**config.mk**
```make
export PLATFORM = asap7
export DESIGN_NAME = perceptron_seq_flat
export DESIGN_NICKNAME = d
export VERILOG_FILES = /design/src/rtl/perceptron_seq_if.sv /design/src/rtl/perceptron_seq.sv /design/src/flat_wrapper.sv
export SDC_FILE = /design/constraint.sdc
export NUM_CORES = 1
export LEC_CHECK = 0
export ABC_AREA = 0
export ABC_CLOCK_PERIOD_IN_PS = 1680
export BUFFER_PORTS_ARGS = -buffer_cell BUFx2_ASAP7_75t_R
export CAP_MARGIN = 10
export CORE_MARGIN = 2
export CORE_UTILIZATION = 35
export CORNER = TC
export CTS_CLUSTER_SIZE = 24
export DETAILED_ROUTE_END_ITERATION = 8
export PLACE_DENSITY = 0.51
export SLEW_MARGIN = 25
export SYNTH_ARGS = -nofsm -noshare
export SYNTH_HDL_FRONTEND = slang
export SYNTH_SLANG_ARGS = --single-unit
```
**constraint.sdc**
```tcl
# times in ps, capacitances in fF
create_clock -name clk -period 1680 [get_ports clk]
set_clock_uncertainty 15 [all_clocks]
set_input_delay 84 -clock clk [delete_from_list [all_inputs] [get_ports clk]]
set_output_delay 84 -clock clk [all_outputs]
set_load 5 [all_outputs]
```
**src/rtl/perceptron_seq_if.sv**
```systemverilog
// Valid/ready bundle for perceptron_seq: vector/bias/mode in, activated result out.
// The slave modport is the datapath view; master is the upstream/downstream view.
interface perceptron_seq_if #(
  parameter int N          = 8,
  parameter int DATA_WIDTH = 8
);
  logic                      in_valid;
  logic                      in_ready;
  logic [N*DATA_WIDTH-1:0]   x;
  logic [N*DATA_WIDTH-1:0]   w;
  logic [DATA_WIDTH-1:0]     b;
  logic [1:0]                act_mode;
  logic                      out_valid;
  logic                      out_ready;
  logic [DATA_WIDTH-1:0]     y;
  logic                      sat;

  modport slave (
    input  in_valid, x, w, b, act_mode, out_ready,
    output in_ready, out_valid, y, sat
  );

  modport master (
    output in_valid, x, w, b, act_mode, out_ready,
    input  in_ready, out_valid, y, sat
  );
endinterface

```
**src/rtl/perceptron_seq.sv**
```systemverilog
// Lane-parallel sequential perceptron: LANES MACs per cycle, then round,
// saturate and activate; result held until the downstream handshake.
module perceptron_seq #(
  parameter int N          = 8,
  parameter int DATA_WIDTH = 8,
  parameter int LANES      = 2,
  parameter int FRAC       = 4,
  parameter int LEAK_SHIFT = 3,
  localparam int ACC_WIDTH = 2*DATA_WIDTH + $clog2(N) + 2
) (
  input  logic              clk,
  input  logic              rst,
  perceptron_seq_if.slave   io,
  output logic              busy
);

  localparam int BEATS = N / LANES;
  localparam int BW    = (BEATS > 1) ? $clog2(BEATS) : 1;
  localparam int PW    = 2*DATA_WIDTH;

  localparam logic signed [ACC_WIDTH-1:0] RND  = ACC_WIDTH'(1 <<< (FRAC-1));
  localparam logic signed [ACC_WIDTH-1:0] MAXV =
    ACC_WIDTH'((1 <<< (DATA_WIDTH-1)) - 1);
  localparam logic signed [ACC_WIDTH-1:0] MINV = ~MAXV;

  if (N % LANES != 0) begin : g_chk_lanes
    $error("perceptron_seq: N must be a multiple of LANES");
  end
  if (LANES < 1 || LANES > N) begin : g_chk_range
    $error("perceptron_seq: LANES out of range");
  end
  if (FRAC < 1 || FRAC >= DATA_WIDTH) begin : g_chk_frac
    $error("perceptron_seq: FRAC out of range");
  end

  typedef enum logic [1:0] {IDLE, MAC, ACT, DONE} state_t;

  state_t state, state_nx;

  logic [N*DATA_WIDTH-1:0]        x_r, w_r;
  logic [1:0]                     mode_r;
  logic signed [ACC_WIDTH-1:0]    acc, lane_sum, q;
  logic [BW-1:0]                  beat;
  logic signed [PW-1:0]           xa [LANES];
  logic signed [PW-1:0]           wa [LANES];
  logic signed [DATA_WIDTH-1:0]   v_clip, v_act, y_r;
  logic                           sat_r, clip_hi, clip_lo;
  logic                           accept, last_beat;

  assign io.in_ready  = (state == IDLE) && !rst;
  assign io.out_valid = (state == DONE);
  assign io.y         = y_r;
  assign io.sat       = sat_r;
  assign busy         = (state != IDLE);

  assign accept    = io.in_valid && io.in_ready;
  assign last_beat = (beat == BW'(BEATS-1));

  // operands sign-extended to full product width before multiplying
  always_comb begin
    lane_sum = '0;
    for (int l = 0; l < LANES; l++) begin
      xa[l] = PW'($signed(x_r[(int'(beat)*LANES+l)*DATA_WIDTH +: DATA_WIDTH]));
      wa[l] = PW'($signed(w_r[(int'(beat)*LANES+l)*DATA_WIDTH +: DATA_WIDTH]));
      lane_sum = lane_sum + ACC_WIDTH'(xa[l] * wa[l]);
    end
  end

  always_comb begin
    q       = (acc + RND) >>> FRAC;
    clip_hi = (q > MAXV);
    clip_lo = (q < MINV);
    v_clip  = q[DATA_WIDTH-1:0];
    if (clip_hi) v_clip = MAXV[DATA_WIDTH-1:0];
    if (clip_lo) v_clip = MINV[DATA_WIDTH-1:0];
    v_act = v_clip;
    unique case (1'b1)
      (mode_r == 2'b00): v_act = v_clip;
      (mode_r == 2'b10): v_act = v_clip[DATA_WIDTH-1] ?
                                 (v_clip >>> LEAK_SHIFT) : v_clip;
      default:           v_act = v_clip[DATA_WIDTH-1] ? '0 : v_clip;
    endcase
  end

  always_ff @(posedge clk or posedge rst) begin
    if (rst) state <= IDLE;
    else     state <= state_nx;
  end

  always_comb begin
    state_nx = state;
    unique case (state)
      IDLE: if (accept)       state_nx = MAC;
      MAC:  if (last_beat)    state_nx = ACT;
      ACT:                    state_nx = DONE;
      DONE: if (io.out_ready) state_nx = IDLE;
      default:                state_nx = IDLE;
    endcase
  end

  always_ff @(posedge clk or posedge rst) begin
    if (rst) begin
      x_r    <= '0;
      w_r    <= '0;
      mode_r <= '0;
      acc    <= '0;
      beat   <= '0;
      y_r    <= '0;
      sat_r  <= 1'b0;
    end else begin
      if (accept) begin
        x_r    <= io.x;
        w_r    <= io.w;
        mode_r <= io.act_mode;
        acc    <= $signed({{(ACC_WIDTH-DATA_WIDTH){io.b[DATA_WIDTH-1]}},
                           io.b}) <<< FRAC;
        beat   <= '0;
      end
      if (state == MAC) begin
        acc  <= acc + lane_sum;
        beat <= beat + BW'(1);
      end
      if (state == ACT) begin
        y_r   <= v_act;
        sat_r <= clip_hi | clip_lo;
      end
    end
  end

endmodule
```
**src/flat_wrapper.sv**
```systemverilog
// flat-port wrapper written by rule: the top's interface ports become plain ports
module perceptron_seq_flat 
#(
  parameter int N          = 8,
  parameter int DATA_WIDTH = 8,
  parameter int LANES      = 2,
  parameter int FRAC       = 4,
  parameter int LEAK_SHIFT = 3,
  localparam int ACC_WIDTH = 2*DATA_WIDTH + $clog2(N) + 2
)
  (clk, rst, busy, io_in_valid, io_x, io_w, io_b, io_act_mode, io_out_ready, io_in_ready, io_out_valid, io_y, io_sat);
  perceptron_seq_if #(.N(N), .DATA_WIDTH(DATA_WIDTH)) io_i ();
  input  logic clk;
  input  logic rst;
  output logic busy;
  input wire logic [$bits(io_i.in_valid)-1:0] io_in_valid;
  input wire logic [$bits(io_i.x)-1:0] io_x;
  input wire logic [$bits(io_i.w)-1:0] io_w;
  input wire logic [$bits(io_i.b)-1:0] io_b;
  input wire logic [$bits(io_i.act_mode)-1:0] io_act_mode;
  input wire logic [$bits(io_i.out_ready)-1:0] io_out_ready;
  output wire logic [$bits(io_i.in_ready)-1:0] io_in_ready;
  output wire logic [$bits(io_i.out_valid)-1:0] io_out_valid;
  output wire logic [$bits(io_i.y)-1:0] io_y;
  output wire logic [$bits(io_i.sat)-1:0] io_sat;
  assign io_i.in_valid = io_in_valid;
  assign io_i.x = io_x;
  assign io_i.w = io_w;
  assign io_i.b = io_b;
  assign io_i.act_mode = io_act_mode;
  assign io_i.out_ready = io_out_ready;
  assign io_in_ready = io_i.in_ready;
  assign io_out_valid = io_i.out_valid;
  assign io_y = io_i.y;
  assign io_sat = io_i.sat;
  perceptron_seq #(.N(N), .DATA_WIDTH(DATA_WIDTH), .LANES(LANES), .FRAC(FRAC), .LEAK_SHIFT(LEAK_SHIFT)) u_core (.clk(clk), .rst(rst), .io(io_i), .busy(busy));
endmodule
```
==> results.sh <==
export IMPL_status="finished clean"
export IMPL_nets=2173
export IMPL_initial_utilization_pct=35.6
export IMPL_setup_tns_ps=0
export IMPL_path_clk_slew_ps=16
export IMPL_grt_pass1_vias=13300
export IMPL_initialDrtViolationCount=442
export IMPL_cp_data_arrival_time_ps=1387
export IMPL_cts_setup_buffers=0
export IMPL_period_needed_ps=1342
export IMPL_cp_num_cells=29
export IMPL_cts_sinks=164
export IMPL_worst_pin_slew_ps=235
export IMPL_cp_max_fo=99
export IMPL_nFillCells=3007
export IMPL_clk_latency_ps=94
export IMPL_drc_errors=0
export IMPL_post_drt_wl_per_cell_um=2.34
export IMPL_num_rows=90
export IMPL_gr_usage_all_layers_pct=7.33
export IMPL_area_growth_syn_to_layout_pct=15.4
export IMPL_coreArea_um2=597
export IMPL_htreeDepth=4
export IMPL_final_util_pct=41.0
export IMPL_period_share_pct=79.9
export IMPL_ys_flop_type="DFFASRHQNx1"
export IMPL_dieArea_um2=820
export IMPL_vias=14400
export IMPL_grt_pass1_wl_mm=7.64
export IMPL_die_width_um=28.6
export IMPL_max_freq_mhz=745
export IMPL_critPathTopFamily="adder cells"
export IMPL_yosysSeqAreaShare_pct=29.3
export IMPL_port_buffers=153
export IMPL_setup_violations=0
export IMPL_max_slew_margin_rel_pct=26.5
export IMPL_cts_tree="built"
export IMPL_synthArstFlopShare_pct=100
export IMPL_finalWirelength_mm=4.93
export IMPL_hp_class="in -> reg"
export IMPL_grt_max_degree=175
export IMPL_syn_inst=1580
export IMPL_critPathMaxStageDelay_ps=102
export IMPL_vias_per_cell=6.83
export IMPL_start_kind="register"
export IMPL_drive_above_1_share_pct=44.0
export IMPL_crit_type="reg -> reg"
export IMPL_antenna_left=0
export IMPL_cp_required_ps=1725
export IMPL_holdWs_ps=5.79
export IMPL_synth_cell_types=47
export IMPL_maxCapViolCount=0
export IMPL_syn_area_um2=212
export IMPL_dr_pass1_iters=4
export IMPL_slew_viol_final=0
export IMPL_cts_buffers=17
export IMPL_place_gp_congestion=0.575
export IMPL_crit_top_cell="MAJx2"
export IMPL_rsz0062_at_grt="false"
export IMPL_dp_hpwl_mm=3.88
export IMPL_clock_root_buffer="BUFx8"
export IMPL_place_inst=2000
export IMPL_path_buf_inv=5
export IMPL_reg2reg_depth=29
export IMPL_layoutNonFillerInstCount=2111
export IMPL_chipHeight_um=28.6
export IMPL_pin_count=154
export IMPL_ff2ff_setup_slack_ps=338
export IMPL_synth_seq_cells=164
export IMPL_end_kind="register"
export IMPL_avgSynthCellArea_um2=0.134
export IMPL_grt_ovfl_total=0
export IMPL_slowest_stage="FAx1"
export IMPL_synth_warnings=1
export IMPL_hold_viol_final=0
export IMPL_min_path_cells=2
export IMPL_clockBufferDepth=2
export IMPL_diodes=0
## per-layer routing
layer / vias to the layer above / GRT usage [%] / wire length (µm) / part of all wire [%]
M3: 671 / 13.5 / 2280 / 46
M6: 0 / 0 / 0 / 0
M5: 0 / 1.77 / 123 / 2.5
M4: 94 / 2.97 / 461 / 9.3
M1: 5332 / - / - / -
M2: 8312 / 17.8 / 2070 / 42
M7: - / 0 / 0 / 0
## state kept, by name, summed over array words and instances (netlist names)
register / cells
u_core.w_r: 64
u_core.mode_r: 2
u_core.io.sat: 1
u_core.acc: 21
u_core.x_r: 64
u_core.beat: 2
u_core.state: 2
u_core.io.y: 8
## worst paths after layout
kind / startpoint / end
max in group asynchronous: rst / u_core.w_r[46]$_DFFE_PP0P_
min reg2reg: u_core.io.sat$_DFFE_PP0P_ / u_core.io.sat$_DFFE_PP0P_
min: io_x[15] / u_core.x_r[15]$_DFFE_PP0P_
max: u_core.beat[0]$_DFFE_PP0P_ / u_core.acc[20]$_DFFE_PP0P_
max reg2reg: u_core.beat[0]$_DFFE_PP0P_ / u_core.acc[20]$_DFFE_PP0P_
min in group asynchronous: rst / u_core.acc[20]$_DFFE_PP0P_
## what timing repair did
action,in CTS,in global routing
hold buffers,29,47
endpoints found under the setup margin,0,0
hold endpoints to repair,29,47
resized for setup,0,0
## cells in the final DEF, fill, tap and decap left out, drive strengths merged, types with 38 or more instances in the layout
cell         n
OR2         73
FA         113
AO21        55
INV        213
NOR2        40
NAND2      194
TIEHI      164
AND2       109
BUF        258
XNOR2       89
MAJ         48
XOR2        38
DFFASRHQN  164
OA21       150
OA211       55
## metrics by stage
stage                     setup WS, ps  cell area, µm²
after floorplan                    456             219
after global placement             384             230
after detailed placement           368             230
after CTS                          360             241
after global routing               289             245
final                              338             245
## cells by family (layout without fill, tap and decap cells)
family	Yosys count	count (layout)	share of synthesized area [%]
xor+xnor	127	127	9.70
other cells	1	164	0.0206
buf+inv	291	479	7.70
flops	164	164	29.3
compound gates	361	361	19.5
simple gates	475	475	20.0
fa+ha+maj	161	161	13.8
## synth_stat cells, types with 5 or more instances
master       count  share of area, %
AND4x1           6              0.29
AO21x1          52               2.1
OA211x2         55               3.0
BUFx2           60               2.1
OA21x2         150               7.2
BUFx3           12              0.49
OR3x1           17              0.70
XNOR2x1         13               1.1
XNOR2x2         76               5.7
FAx1           113                11
INVx1          207               4.3
AO221x1          6              0.41
NAND2x1        193               8.0
OR2x2           73               3.0
AOI22x1          5              0.34
AND3x1          24              0.99
XOR2x2          35               2.6
DFFASRHQNx1    164                29
AOI21x1         19               1.0
OAI21x1         33               1.8
AND2x2         109               4.5
NOR2x1          36               1.5
AO211x2         13               1.4
AOI211x1         7              0.58
AO32x1           5              0.27
MAJx2           48               3.0
## final cells by class
| cell class | count | area [µm²] | share of cell area [%] |
|---|---|---|---|
| Multi-Input combinational cell | 1124 | 134 | 54.6 |
| Clock buffer | 20 | 5.76 | 2.35 |
| Clock inverter | 12 | 3.15 | 1.29 |
| Tap cell | 180 | 5.25 | 2.14 |
| Timing Repair Buffer | 238 | 18.5 | 7.54 |
| Sequential cell | 164 | 62.2 | 25.4 |
| Inverter | 209 | 9.29 | 3.79 |
| Tie cell | 164 | 7.17 | 2.93 |
## worst register-to-register path: cells and delay by family, from the launching register on
kind                       cells  stage delay, ps
adders and majority gates     13             596
AOI/OAI and AO/OA              6             230
and+or+nand+nor                4             135
DFF                            1              63
xor gates and xnor gates       1              55
buffers and inverters          5             228
Power is not shown: default switching activity piles up to over one toggle a cycle in this logic, so the estimate is an artifact.
